===== src/rtl/key_code_shifter.sv =====
// key_code_shifter
//   Serial code entry front end for the switch-code checker. The user sets
//   the data switch, presses the shift button to clock that bit in, repeats
//   until WIDTH bits are held, then presses submit. A complete entry is
//   presented on code_out with a one-cycle code_valid strobe. A short entry
//   produces a one-cycle err strobe instead. check_mode tells the checker
//   whether the code belongs to the normal set (0) or is the final code (1).
//
//   Optional build macro: KEY_SHIFTER_LSB_FIRST_EN selects LSB-first entry
//   (first entered bit lands in bit 0). Default is MSB-first.
//
//   Ports:
//     clk         system clock (only clock)
//     rst_n       synchronous active-low reset
//     key_bit     raw data switch, the bit to shift in (synchronised only)
//     key_shift   raw shift button, active-high (synchronised + debounced)
//     key_submit  raw submit button, active-high (synchronised + debounced)
//     code_out    last submitted code, held until the next valid submit
//     code_valid  one-cycle pulse when code_out updates
//     check_mode  0 = normal code set, 1 = final-code entry
//     bit_count   bits entered so far, 0..WIDTH (WIDTH = full state)
//     err         one-cycle pulse on submit with bit_count != WIDTH
//
//   Handshake: code_valid is a single-cycle strobe with no back-pressure;
//   code_out and check_mode are stable from the strobe cycle onward until
//   the next strobe, so a consumer may sample them on or after the strobe.
module key_code_shifter #(
  parameter int WIDTH           = 10,
  parameter int DEBOUNCE_CYCLES = 50000,
  parameter int FINAL_AFTER     = 3
) (
  input  logic             clk,
  input  logic             rst_n,
  input  logic             key_bit,
  input  logic             key_shift,
  input  logic             key_submit,
  output logic [WIDTH-1:0] code_out,
  output logic             code_valid,
  output logic             check_mode,
  output logic [3:0]       bit_count,
  output logic             err
);

  localparam int DB_W = $clog2(DEBOUNCE_CYCLES + 1);
  localparam int SC_W = $clog2(FINAL_AFTER + 1);
  localparam logic [DB_W-1:0] DB_LAST   = DB_W'(DEBOUNCE_CYCLES - 1);
  localparam logic [SC_W-1:0] SC_FINAL  = SC_W'(FINAL_AFTER);
  localparam logic [3:0]      FULL      = 4'(WIDTH);

  // 2-FF synchronisers
  logic bit_s1_q, bit_s1_d, bit_s2_q, bit_s2_d;
  logic shift_s1_q, shift_s1_d, shift_s2_q, shift_s2_d;
  logic submit_s1_q, submit_s1_d, submit_s2_q, submit_s2_d;

  // debounce state
  logic [DB_W-1:0] shift_cnt_q, shift_cnt_d;
  logic [DB_W-1:0] submit_cnt_q, submit_cnt_d;
  logic shift_db_q, shift_db_d, shift_prev_q, shift_prev_d;
  logic submit_db_q, submit_db_d, submit_prev_q, submit_prev_d;

  // entry / output state
  logic [WIDTH-1:0] sreg_q, sreg_d;
  logic [3:0]       bit_count_q, bit_count_d;
  logic [WIDTH-1:0] code_out_q, code_out_d;
  logic             code_valid_q, code_valid_d;
  logic             err_q, err_d;
  logic             check_mode_q, check_mode_d;
  logic [SC_W-1:0]  sub_cnt_q, sub_cnt_d;

  logic            shift_rise, submit_rise;
  logic [SC_W-1:0] sub_cnt_next;

  always_comb begin
    bit_s1_d      = key_bit;
    bit_s2_d      = bit_s1_q;
    shift_s1_d    = key_shift;
    shift_s2_d    = shift_s1_q;
    submit_s1_d   = key_submit;
    submit_s2_d   = submit_s1_q;

    shift_cnt_d   = '0;
    shift_db_d    = shift_db_q;
    submit_cnt_d  = '0;
    submit_db_d   = submit_db_q;
    shift_prev_d  = shift_db_q;
    submit_prev_d = submit_db_q;

    sreg_d        = sreg_q;
    bit_count_d   = bit_count_q;
    code_out_d    = code_out_q;
    code_valid_d  = 1'b0;
    err_d         = 1'b0;
    check_mode_d  = check_mode_q;
    sub_cnt_d     = sub_cnt_q;
    sub_cnt_next  = sub_cnt_q + 1'b1;

    // Debounce: the counter runs only while synced and debounced levels
    // disagree; the cycle it would reach DEBOUNCE_CYCLES the level flips.
    if (shift_s2_q != shift_db_q) begin
      if (shift_cnt_q == DB_LAST) shift_db_d = shift_s2_q;
      else                        shift_cnt_d = shift_cnt_q + 1'b1;
    end
    if (submit_s2_q != submit_db_q) begin
      if (submit_cnt_q == DB_LAST) submit_db_d = submit_s2_q;
      else                         submit_cnt_d = submit_cnt_q + 1'b1;
    end

    // Edges come from the debounced level and its one-cycle-old copy, so
    // the action lands one cycle after the debounced level rises.
    shift_rise  = shift_db_q & ~shift_prev_q;
    submit_rise = submit_db_q & ~submit_prev_q;

    // Submit has priority; a coincident shift edge is dropped.
    if (submit_rise) begin
      if (bit_count_q == FULL) begin
        code_out_d   = sreg_q;
        code_valid_d = 1'b1;
        sreg_d       = '0;
        bit_count_d  = '0;
        if (check_mode_q) begin
          check_mode_d = 1'b0;
          sub_cnt_d    = '0;
        end else begin
          sub_cnt_d = sub_cnt_next;
          if (sub_cnt_next == SC_FINAL) check_mode_d = 1'b1;
        end
      end else begin
        err_d = 1'b1;
      end
    end else if (shift_rise && (bit_count_q != FULL)) begin
`ifdef KEY_SHIFTER_LSB_FIRST_EN
      sreg_d = {bit_s2_q, sreg_q[WIDTH-1:1]};
`else
      sreg_d = {sreg_q[WIDTH-2:0], bit_s2_q};
`endif
      bit_count_d = bit_count_q + 1'b1;
    end
  end

  always_ff @(posedge clk) begin
    if (!rst_n) begin
      bit_s1_q      <= 1'b0;
      bit_s2_q      <= 1'b0;
      shift_s1_q    <= 1'b0;
      shift_s2_q    <= 1'b0;
      submit_s1_q   <= 1'b0;
      submit_s2_q   <= 1'b0;
      shift_cnt_q   <= '0;
      submit_cnt_q  <= '0;
      shift_db_q    <= 1'b0;
      submit_db_q   <= 1'b0;
      shift_prev_q  <= 1'b0;
      submit_prev_q <= 1'b0;
      sreg_q        <= '0;
      bit_count_q   <= '0;
      code_out_q    <= '0;
      code_valid_q  <= 1'b0;
      err_q         <= 1'b0;
      check_mode_q  <= 1'b0;
      sub_cnt_q     <= '0;
    end else begin
      bit_s1_q      <= bit_s1_d;
      bit_s2_q      <= bit_s2_d;
      shift_s1_q    <= shift_s1_d;
      shift_s2_q    <= shift_s2_d;
      submit_s1_q   <= submit_s1_d;
      submit_s2_q   <= submit_s2_d;
      shift_cnt_q   <= shift_cnt_d;
      submit_cnt_q  <= submit_cnt_d;
      shift_db_q    <= shift_db_d;
      submit_db_q   <= submit_db_d;
      shift_prev_q  <= shift_prev_d;
      submit_prev_q <= submit_prev_d;
      sreg_q        <= sreg_d;
      bit_count_q   <= bit_count_d;
      code_out_q    <= code_out_d;
      code_valid_q  <= code_valid_d;
      err_q         <= err_d;
      check_mode_q  <= check_mode_d;
      sub_cnt_q     <= sub_cnt_d;
    end
  end

  assign code_out   = code_out_q;
  assign code_valid = code_valid_q;
  assign check_mode = check_mode_q;
  assign bit_count  = bit_count_q;
  assign err        = err_q;

endmodule


===== config.mk =====
export PLATFORM = asap7
export DESIGN_NAME = key_code_shifter
export DESIGN_NICKNAME = d
export VERILOG_FILES = /design/src/rtl/key_code_shifter.sv
export SDC_FILE = /design/constraint.sdc
export NUM_CORES = 1
export LEC_CHECK = 0
export ABC_AREA = 1
export BUFFER_PORTS_ARGS = -buffer_cell BUFx2_ASAP7_75t_R
export CORE_AREA = 1.5 1.5 13.7 10.3
export CORNER = TC
export CTS_CLUSTER_SIZE = 30
export DETAILED_ROUTE_END_ITERATION = 10
export DIE_AREA = 0 0 15.2 11.8
export GPL_TIMING_DRIVEN = 0
export PLACE_DENSITY_LB_ADDON = 0.1
export SLEW_MARGIN = 10
export SYNTH_ARGS = -nofsm -noshare
export SYNTH_HDL_FRONTEND = slang
export SYNTH_SLANG_ARGS = --single-unit

===== constraint.sdc =====
# times in ps, capacitances in fF
create_clock -name clk -period 250 [get_ports clk]
set_input_delay 75 -clock clk [delete_from_list [all_inputs] [get_ports clk]]
set_output_delay 75 -clock clk [all_outputs]
set_load 2 [all_outputs]

-- Word level (Yosys, flattened, before mapping)
Cells that the tools add are included.
- register bits: 71
- input bits: 5
- output and inout bits: 17
- logic and storage cells: 58
- add/subtract/negate cells: 4
- equality and inequality tests: 8
- mux-type cells: 11
- bitwise operators: 7
- reductions and logical operators: 9
- operator list (operator ; number):
    $add A16 B1 Y16 const B ; 2
    $eq A16 B16 Y1 const B ; 2
    $mux W10 ; 3
    $mux W4 ; 3
    $reduce_and A2 Y1 ; 5
    $reduce_or A3 Y1 ; 2
    $not A1 Y1 ; 5
    $add A4 B1 Y4 const B ; 1
    $eq A4 B4 Y1 const B ; 1
    $mux W1 ; 4
    $ne A4 B4 Y1 const B ; 1
    $add A2 B1 Y2 const B ; 1
    $and A1 B1 Y1 ; 2
    $eq A2 B2 Y1 const B ; 1
    $mux W2 ; 1
    $ne A1 B1 Y1 ; 2
    $ne A2 B1 Y1 const B ; 1
    $reduce_bool A2 Y1 ; 1
    $logic_and A1 B1 Y1 ; 1

-- Depth between registers and ports, before layout
Gate-level depths: netlist of the first run.
- depth after elaboration: 5
- gate-level depth with buffers: 9
- mapped depth without buffers: 8

-- Least setup slack after synthesis of the first run
No wires, ideal clock.
- kind: flip-flop to flip-flop
- from: reg shift_cnt_q[0]
- to: reg shift_cnt_q[10]
- setup time: 20.8 ps
- arrival: 215.9 ps
- required time: 229.2 ps
- path slack: 13.3 ps
- cell stages (with the launch flop): 8
- path buffers: 1
- period minus slack after synthesis: 236.7 ps
- cell sequence: DFFHQNx1 NOR2x2 NAND3x2 INVx4 NAND2x2 OAI21x1 BUFx12f AOI21x1
- longest elaborated chain between the ends: 2
- elaborated cells on any way between the ends: 3
- those cells by class: add/sub (1); eq/ne (1); reduce/logical (1)
- RTL lines (item ; RTL line ; text):
    from (decl) ; 56 ; logic [DB_W-1:0] shift_cnt_q, shift_cnt_d;
    from (signal assigned) ; 168 ; shift_cnt_q <= shift_cnt_d;
    parallel branches: the longest is 2 deep, another holds $add A16 B1 Y16 ; n/a ;
Parallel ways; which one is timed is not known.
A chain may end at the register's enable or synchronous reset.

-- Final worst setup path of the first run
- from: reg bit_count_q[3] (netlist: bit_count[3])
- to: out bit_count[3]
- RTL lines (item ; RTL line ; text):
    from (decl) ; 63 ; logic [3:0] bit_count_q, bit_count_d;
    from (signal assigned) ; 175 ; bit_count_q <= bit_count_d;
    to (decl) ; 40 ; output logic [3:0] bit_count,
No word-level cell between the ends.

==> reports/metrics.cfg, run 1 <==
[worst_setup_path]
r2r-end = sreg_q[9]
r2r_cells = 8
rr_startpoint = bit_count[1]
crit_arrival_ps = 168
cp.required_ps = 175
crit_buf_inv = 2
ff2ff_setup_slack_ps = 11
path_cells = INVx2 -> BUFx2
critical_path.top_delay_family = flip-flops
worst_setup_path_end_kind = primary output
worstPathMaxFanout = 3
crit_path_top_delay_cell = DFFHQNx1
startpoint_type = flop
setup.worst_path.class = flop to primary output
max_stage_delay_ps = 59
critical_path_cell_count = 2

[detailed_routing]
wl_m4_um = 51
vias_per_cell = 6.19
drtIter0Drc = 56
first_pass_iters = 2
m3_length_um = 353
detail_route.wl_per_cell_um = 1.54
drt-total-wl_um = 818
drc = 0
antenna_left = 0
vias = 3282
wl_m2_um = 398

[floorplanning]
die_area_um2 = 179
die_y_um = 11.8
die_w_um = 15.2
num_rows = 32
start_util_pct = 51.4
core_um2 = 105
io_pins = 22

[global_routing]
grt_pass1_wl_um = 1350
overflow = 0
grtUsageTotal_pct = 5.81
grt_max_degree = 13
grt_pass1_vias = 3083

[cts]
clkSinkCount = 71
cts-root-buf = BUFx4
clk_latency_ps = 63
clockBufferDepth = 2
cts_buffers = 9
cts.clk_slew.worst_paths_ps = 24
holdBufCountCts = 0
htree_levels = 3
cts_tree = done

[yosys]
synth.distinct_cells = 28
syn_area_um2 = 53.9
syn_nets = 412
synth_warnings = 1
seq_area_frac_synth_pct = 38.4
syn_inst = 407
ys_ff_latch = 71
syn_area_per_cell_um2 = 0.133

[timing]
tightest_slew_ps = 67.9
setup_viol = 0
whs_ps = 27.8
finalCritPeriodShare_pct = 97.1
fin_skew_ps = 4.33
rsz0062_at_grt = false
relSlewSlack_pct = 78.8
max_clock_freq_ghz = 4.12
hold_viol = 0
period_needed_ps = 243
drv_slew = 0

[layout]
final_cell_mix = DFFHQNx1, INVx1, NOR2x1
nFillCells = 573
nNetsFinal = 467
fin_area_um2 = 62.2
final_common_cell = DFFHQNx1
num_antenna_cells = 0
area_delta_synth_final_pct = 15.3
regArea_um2 = 20.7
drive_above_1_share_pct = 34.1
multi_input_area_um2 = 28.2

[min_path]
min_to = shift_s1_q
worstHoldStart = key_shift
whs_path_depth = 2
worstHoldPathType = input pin to flop

[run]
drv_cap = 0

[power]
ir_drop_mv = 3.92
power_density_mw_per_mm2 = 11200
power.total_mw = 0.696
leakage_nw = 60.6

[placed_design]
place_congestion = 0.519
port_buffers = 21
place_area_um2 = 57.3
dpl.hpwl_um = 590

[outcome]
run_status = completed

## cell families after synthesis
family          after synthesis  share of synthesized area [%]
simple gates                166                           33.4
buf+inv                      83                           9.43
compound gates               72                           14.4
flops                        71                           38.4
xor+xnor                     15                           4.46
## worst register-to-register path: cells and delay by family (launching register included)
family / cells / stage delay (ps)
and+or+nand+nor: 4 / 81
DFF: 1 / 66
buffers and inverters: 3 / 65
AOI/OAI and AO/OA: 1 / 14
## through the flow
stage / instances / setup TNS (ps) / util (%) / setup WS [ps]
CTS: 513 / 0 / 57.8 / 1.12
detailed placement: 492 / -96.1 / 54.6 / -7.89
finish: 530 / 0 / 59.2 / 7.27
global placement: 492 / -45.8 / 54.6 / -8.93
global route: 530 / 0 / 59.2 / 0.0608
floorplan: 407 / 0 / - / 13.3
## sequential cells by signal, indices dropped and copies added (netlist names)
name and count:
submit_prev_q 1, shift_cnt_q 16, code_out 10, sub_cnt_q 2, err 1, submit_cnt_q 16
submit_db_q 1, bit_s2_q 1, shift_db_q 1, shift_prev_q 1, submit_s1_q 1, sreg_q 10
code_valid 1, bit_count 4, shift_s2_q 1, check_mode 1, submit_s2_q 1, shift_s1_q 1
bit_s1_q 1
## layout make-up
cell class / instances / area share [%]
sequential: 71 / 33.4
buffer: 15 / 3.09
multi-input combinational: 253 / 45.3
clock buffer: 14 / 4.24
clock inverter: 1 / 0.117
timing repair buffer: 44 / 5.72
tap: 64 / 3.00
inverter: 68 / 5.11
## how the worst max path moves through the flow
| stage | slack, ps | start | endpoint |
|---|---|---|---|
| after detailed placement | -8 | rst_n | sub_cnt_q[1] |
| final | 7 | bit_count[3] | bit_count[3] |
| after global routing | 0.06 | bit_count[3] | bit_count[3] |
| after floorplan | 13 | shift_cnt_q[0] | shift_cnt_q[10] |
| after CTS | 1 | submit_cnt_q[7] | submit_cnt_q[12] |
| after global placement | -9 | rst_n | sub_cnt_q[1] |
## report_power, final
| group | switching (mW) | leakage, nW | total [mW] | internal, mW |
|---|---|---|---|---|
| clock network | 0.123 | 3.91 | 0.342 | 0.219 |
| logic | 0.00974 | 41.0 | 0.0184 | 0.00858 |
| registers | 0.000877 | 15.7 | 0.336 | 0.335 |
| total | 0.134 | 60.6 | 0.696 | 0.562 |
## what timing repair did
action                                  CTS  global route
setup buffers                             6            16
resized for setup                         1             6
cloned                                    0             1
pin swaps                                 1             2
endpoints found under the setup margin   21            31
## synthesized netlist by cell type
library cell / count / area share, %
AND2x2: 14 / 2.3
AND3x1: 11 / 1.8
AND4x1: 2 / 0.38
AND4x2: 2 / 0.43
AO21x1: 9 / 1.5
AOI21x1: 27 / 5.8
BUFx12f: 3 / 1.5
BUFx2: 6 / 0.81
BUFx3: 3 / 0.49
BUFx6f: 3 / 0.81
DFFHQNx1: 71 / 38
INVx1: 61 / 4.9
INVx2: 4 / 0.43
INVx4: 3 / 0.49
NAND2x1: 38 / 6.2
NAND2x2: 4 / 1.1
NAND3x1: 24 / 7.1
NAND3x2: 1 / 0.54
NOR2x1: 55 / 8.9
NOR2x2: 4 / 1.1
NOR3x1: 2 / 0.59
NOR3x2: 4 / 2.2
OA21x2: 27 / 5.1
OAI21x1: 9 / 1.9
OR2x2: 2 / 0.32
OR3x1: 3 / 0.49
XNOR2x2: 4 / 1.2
XOR2x2: 11 / 3.3
## metal layers
layer	part of all wire [%]	GRT usage, %	vias to the layer above
M5	1.8	1.26	0
M2	49	14.7	1793
M1	-	-	1371
M6	0	0	0
M4	6.2	2.27	21
M7	0	0	-
M3	43	10.3	97
No activity file was read; power rests on OpenSTA's default activity.
==> inputs of run 2 (changes only) <==
--- a/config.mk
+++ b/config.mk
@@ -9,6 +9,7 @@
 export BUFFER_PORTS_ARGS = -buffer_cell BUFx2_ASAP7_75t_R
 export CORE_AREA = 1.5 1.5 13.7 10.3
 export CORNER = TC
+export CTS_BUF_LIST = BUFx4_ASAP7_75t_R BUFx8_ASAP7_75t_R
 export CTS_CLUSTER_SIZE = 30
 export DETAILED_ROUTE_END_ITERATION = 10
 export DIE_AREA = 0 0 15.2 11.8
==> reports/metrics.cfg, run 2 (synthesized netlist as in run 1, its figures left out) <==
[placed_design]
place_area_um2 = 57.3  ; unchanged
place_congestion = 0.519  ; unchanged
port_buffers = 21  ; unchanged
dpl.hpwl_um = 590  ; unchanged

[floorplanning]
die_w_um = 15.2  ; unchanged
num_rows = 32  ; unchanged
die_area_um2 = 179  ; unchanged
io_pins = 22  ; unchanged
core_um2 = 105  ; unchanged
start_util_pct = 51.4  ; unchanged
die_y_um = 11.8  ; unchanged

[cts]
clkSinkCount = 71  ; unchanged
holdBufCountCts = 0  ; unchanged
cts.clk_slew.worst_paths_ps = 24  ; about the same
cts-root-buf = BUFx4  ; unchanged
clk_latency_ps = 63  ; about the same
cts_tree = done  ; unchanged
clockBufferDepth = 2  ; unchanged
cts_buffers = 9  ; unchanged
htree_levels = 3  ; unchanged

[layout]
multi_input_area_um2 = 28.2  ; unchanged
drive_above_1_share_pct = 33.8  ; was 34.1%
nFillCells = 589  ; was 573
final_cell_mix = DFFHQNx1, INVx1, NOR2x1  ; unchanged
final_common_cell = DFFHQNx1  ; unchanged
reg_top3 = shift_cnt_q x16, submit_cnt_q x16  ; unchanged
num_antenna_cells = 0  ; unchanged
final_util_pct = 57.8  ; was 59.2%
fin_area_um2 = 60.7  ; was 62.2 um^2
nNetsFinal = 465  ; was 467
regArea_um2 = 20.7  ; unchanged
area_delta_synth_final_pct = 12.5  ; was 15.3%

[timing]
tightest_slew_ps = 67.8  ; was 67.9 ps
period_needed_ps = 243  ; about the same
hold_viol = 0  ; unchanged
finalCritPeriodShare_pct = 97.0  ; was 97.1%
fin_setup_tns_ps = 0  ; unchanged
relSlewSlack_pct = 78.8  ; about the same
setup_viol = 0  ; unchanged
max_clock_freq_ghz = 4.12  ; about the same
drv_slew = 0  ; unchanged
rsz0062_at_grt = false  ; unchanged
fin_skew_ps = 4.00  ; was 4.33 ps

[global_routing]
overflow = 0  ; unchanged
grt_pass1_vias = 3077  ; was 3083
grtUsageTotal_pct = 5.83  ; was 5.81%
grt_pass1_wl_um = 1360  ; was 1350 um
grt_max_degree = 13  ; unchanged

[worst_setup_path]
crit_arrival_ps = 168  ; about the same
setup.worst_path.class = flop to primary output  ; unchanged
cp.required_ps = 175  ; about the same
worstPathMaxFanout = 3  ; unchanged
startpoint_type = flop  ; unchanged
worst_setup_path_end_kind = primary output  ; unchanged

[detailed_routing]
detail_route.wl_per_cell_um = 1.55  ; was 1.54 um
drtIter0Drc = 50  ; was 56
vias_per_cell = 6.23  ; was 6.19
drt-total-wl_um = 819  ; was 818 um
antenna_left = 0  ; unchanged
drc = 0  ; unchanged
vias = 3291  ; was 3282
first_pass_iters = 2  ; unchanged

[power]
power_density_mw_per_mm2 = 9100  ; was 11200 mW/mm^2
leakage_nw = 57.9  ; was 60.6 nW
ir_drop_mv = 2.37  ; was 3.92 mV

[run]
drv_cap = 0  ; unchanged

[outcome]
run_status = completed  ; unchanged

[min_path]
worstHoldPathType = input pin to flop  ; unchanged

## run 2: layer usage
metal	track usage (%)	part of all wire, %	wire length [um]
M2	14.7	48	396
M3	10.3	43	354
M4	2.33	6.5	53
M5	1.26	1.8	15
M6	0	0	0
M7	0	0	0
## run 2: path summary, 6_finish.rpt
check	slack, ps	end	cells past startpoint	start
min	28	shift_s1_q	2	key_shift
max reg2reg	11	shift_cnt_q[13]	6	shift_cnt_q[4]
max	7	bit_count[3]	2	bit_count[3]
min reg2reg	48	shift_s2_q	1	shift_s1_q
## run 2: per-stage QoR
stage | hold WS [ps] | instances | worst slack, ps | power (mW)
5_1_grt | 23.5 | 528 | 0.191 | 0.566
2_1_floorplan | 48.9 | 407 | 13.3 | 0.364
4_1_cts | 26.2 | 513 | 1.25 | 0.555
6_report | 28.0 | 528 | 7.42 | 0.552
3_5_place_dp | 50.5 | 492 | -7.89 | 0.367
3_3_place_gp | 48.9 | 492 | -8.93 | 0.367
## run 2: power breakdown
| group | switching (mW) | total, mW | leakage (nW) | internal (mW) |
|---|---|---|---|---|
| Combinational | 0.00970 | 0.0183 | 40.6 | 0.00858 |
| Clock | 0.124 | 0.198 | 1.56 | 0.0740 |
| Sequential | 0.000875 | 0.336 | 15.7 | 0.335 |
## run 2: final cells by class
type / count / share of cell area (%)
buffer: 15 / 3.17
clock buffer: 9 / 1.51
clock inverter: 6 / 0.745
inverter: 68 / 5.24
multi-input combinational: 253 / 46.5
sequential: 71 / 34.2
tap: 64 / 3.08
timing repair buffer: 42 / 5.58
## run 2: worst max-delay path, stage by stage (launching register included)
cell and delay, ps:
DFFHQNx1 59, INVx2 20, BUFx2 25
## run 2: what timing repair did
action,CTS,global route
endpoints found under the setup margin,21,31
pin swaps,1,2
gates cloned,0,1
gates resized for setup,1,6
setup buffers,6,14
==> inputs of run 3 (changes only) <==
--- a/config.mk
+++ b/config.mk
@@ -14,6 +14,7 @@
 export DETAILED_ROUTE_END_ITERATION = 10
 export DIE_AREA = 0 0 15.2 11.8
 export GPL_TIMING_DRIVEN = 0
+export MAX_ROUTING_LAYER = M5
 export PLACE_DENSITY_LB_ADDON = 0.1
 export SLEW_MARGIN = 10
 export SYNTH_ARGS = -nofsm -noshare
==> reports/metrics.cfg, run 3 (synthesized netlist as in run 1, its figures left out) <==
[outcome]
run_status = completed  ; unchanged

[timing]
period_needed_ps = 243  ; about the same
hold_viol = 0  ; unchanged
fin_setup_tns_ps = 0  ; unchanged
setup_viol = 0  ; unchanged
drv_slew = 0  ; unchanged
tightest_slew_ps = 67.8  ; about the same
finalCritPeriodShare_pct = 97.1  ; was 97.0%
rsz0062_at_grt = false  ; unchanged
relSlewSlack_pct = 78.8  ; about the same
max_clock_freq_ghz = 4.12  ; about the same
fin_skew_ps = 4.01  ; was 4.00 ps
whs_ps = 28.2  ; was 28.0 ps

[floorplanning]
die_y_um = 11.8  ; unchanged
core_um2 = 105  ; unchanged
num_rows = 32  ; unchanged
io_pins = 22  ; unchanged
die_w_um = 15.2  ; unchanged
die_area_um2 = 179  ; unchanged
start_util_pct = 51.4  ; unchanged

[power]
clock_power_share_pct = 35.8  ; about the same
power.internal_mw = 0.418  ; about the same
power_density_mw_per_mm2 = 9090  ; was 9100 mW/mm^2
comb_power_share_pct = 3.3  ; about the same
p_seq_share_pct = 60.9  ; about the same
sw_frac_of_total_pct = 24.3  ; about the same
leakage_nw = 57.9  ; unchanged
ir_drop_mv = 2.35  ; was 2.37 mV
switchingPower_mw = 0.134  ; about the same

[detailed_routing]
vias_per_cell = 6.20  ; was 6.23
antenna_left = 0  ; unchanged
vias = 3274  ; was 3291
wl_m2_um = 399  ; was 396 um
wl_m4_um = 49  ; was 53 um
m3_length_um = 355  ; was 354 um
drtIter0Drc = 56  ; was 50
drt-total-wl_um = 819  ; unchanged
first_pass_iters = 2  ; unchanged
drc = 0  ; unchanged
detail_route.wl_per_cell_um = 1.55  ; unchanged

[cts]
clk_latency_ps = 63  ; about the same
cts_tree = done  ; unchanged
htree_levels = 3  ; unchanged
cts-root-buf = BUFx4  ; unchanged
clkSinkCount = 71  ; unchanged
cts.clk_slew.worst_paths_ps = 24  ; about the same
clockBufferDepth = 2  ; unchanged
cts_buffers = 9  ; unchanged

[placed_design]
place_congestion = 0.568  ; was 0.519
place_area_um2 = 57.3  ; unchanged
port_buffers = 21  ; unchanged
dpl.hpwl_um = 590  ; unchanged

[layout]
nFillCells = 591  ; was 589
num_antenna_cells = 0  ; unchanged
reg_top3 = shift_cnt_q x16, submit_cnt_q x16  ; unchanged
drive_above_1_share_pct = 33.8  ; unchanged
final_common_cell = DFFHQNx1  ; unchanged
nNetsFinal = 465  ; unchanged
area_delta_synth_final_pct = 12.5  ; unchanged
fin_area_um2 = 60.7  ; unchanged
final_cell_mix = DFFHQNx1, INVx1, NOR2x1  ; unchanged

[worst_setup_path]
startpoint_type = flop  ; unchanged
worstPathMaxFanout = 3  ; unchanged
worst_setup_path_end_kind = primary output  ; unchanged
crit_arrival_ps = 168  ; about the same
cp.required_ps = 175  ; about the same
setup.worst_path.class = flop to primary output  ; unchanged

[global_routing]
overflow = 0  ; unchanged
grtUsageTotal_pct = 7.58  ; was 5.83%
grt_pass1_vias = 3077  ; unchanged
grt_pass1_wl_um = 1360  ; about the same
grt_max_degree = 13  ; unchanged

[min_path]
worstHoldPathType = input pin to flop  ; unchanged

[run]
drv_cap = 0  ; unchanged

==> run 3: path summary, 6_finish.rpt <==
kind	endpoint	cells past startpoint	start	slack, ps
max	bit_count[3]	2	bit_count[3]	7
min	shift_s1_q	2	key_shift	28
max reg2reg	shift_cnt_q[13]	6	shift_cnt_q[4]	11
min reg2reg	shift_s2_q	1	shift_s1_q	48
==> run 3: worst max-delay path, stage by stage, from the launching register on <==
cell      delay (ps)
DFFHQNx1          59
INVx2             20
BUFx2             25
==> run 3: power groups by stage <==
stage	Sequential (mW)	Combinational, mW	Clock (mW)
6_report	0.336	0.0183	0.197
2_1_floorplan	0.350	0.0140	0
3_3_place_gp	0.351	0.0166	0
4_1_cts	0.336	0.0172	0.202
3_5_place_dp	0.351	0.0167	0
5_1_grt	0.336	0.0192	0.211
==> run 3: metal layers <==
metal / GRT usage, % / vias up / part of all wire, %
M6: - / 0 / 0
M7: - / - / 0
M3: 10.3 / 99 / 43
M5: 1.26 / 0 / 1.7
M1: - / 1367 / -
M2: 14.7 / 1790 / 49
M4: 2.25 / 18 / 6.0
==> run 3: repair_timing <==
action	CTS	global route
setup buffers	6	14
setup endpoints to repair	21	31
cloned	0	1
hold buffers	0	0
pin swaps	1	2
gates resized for setup	1	6
==> run 3: layout make-up <==
| type | count | area, um^2 | area share, % |
|---|---|---|---|
| sequential | 71 | 20.7 | 34.2 |
| timing repair buffer | 42 | 3.38 | 5.58 |
| buffer | 15 | 1.92 | 3.17 |
| clock buffer | 9 | 0.919 | 1.51 |
| multi-input combinational | 253 | 28.2 | 46.5 |
| clock inverter | 6 | 0.452 | 0.745 |
| inverter | 68 | 3.18 | 5.24 |
| tap | 64 | 1.87 | 3.08 |
==> run 3: stage by stage <==
stage / instances / total power [mW] / utilization, % / setup slack (ps)
CTS: 513 / 0.555 / 56.5 / 1.18
global route: 528 / 0.566 / 57.8 / 0.191
global placement: 492 / 0.367 / 54.6 / -8.98
floorplan: 407 / 0.364 / - / 13.3
detailed placement: 492 / 0.367 / 54.6 / -7.94
finish: 528 / 0.552 / 57.8 / 7.16
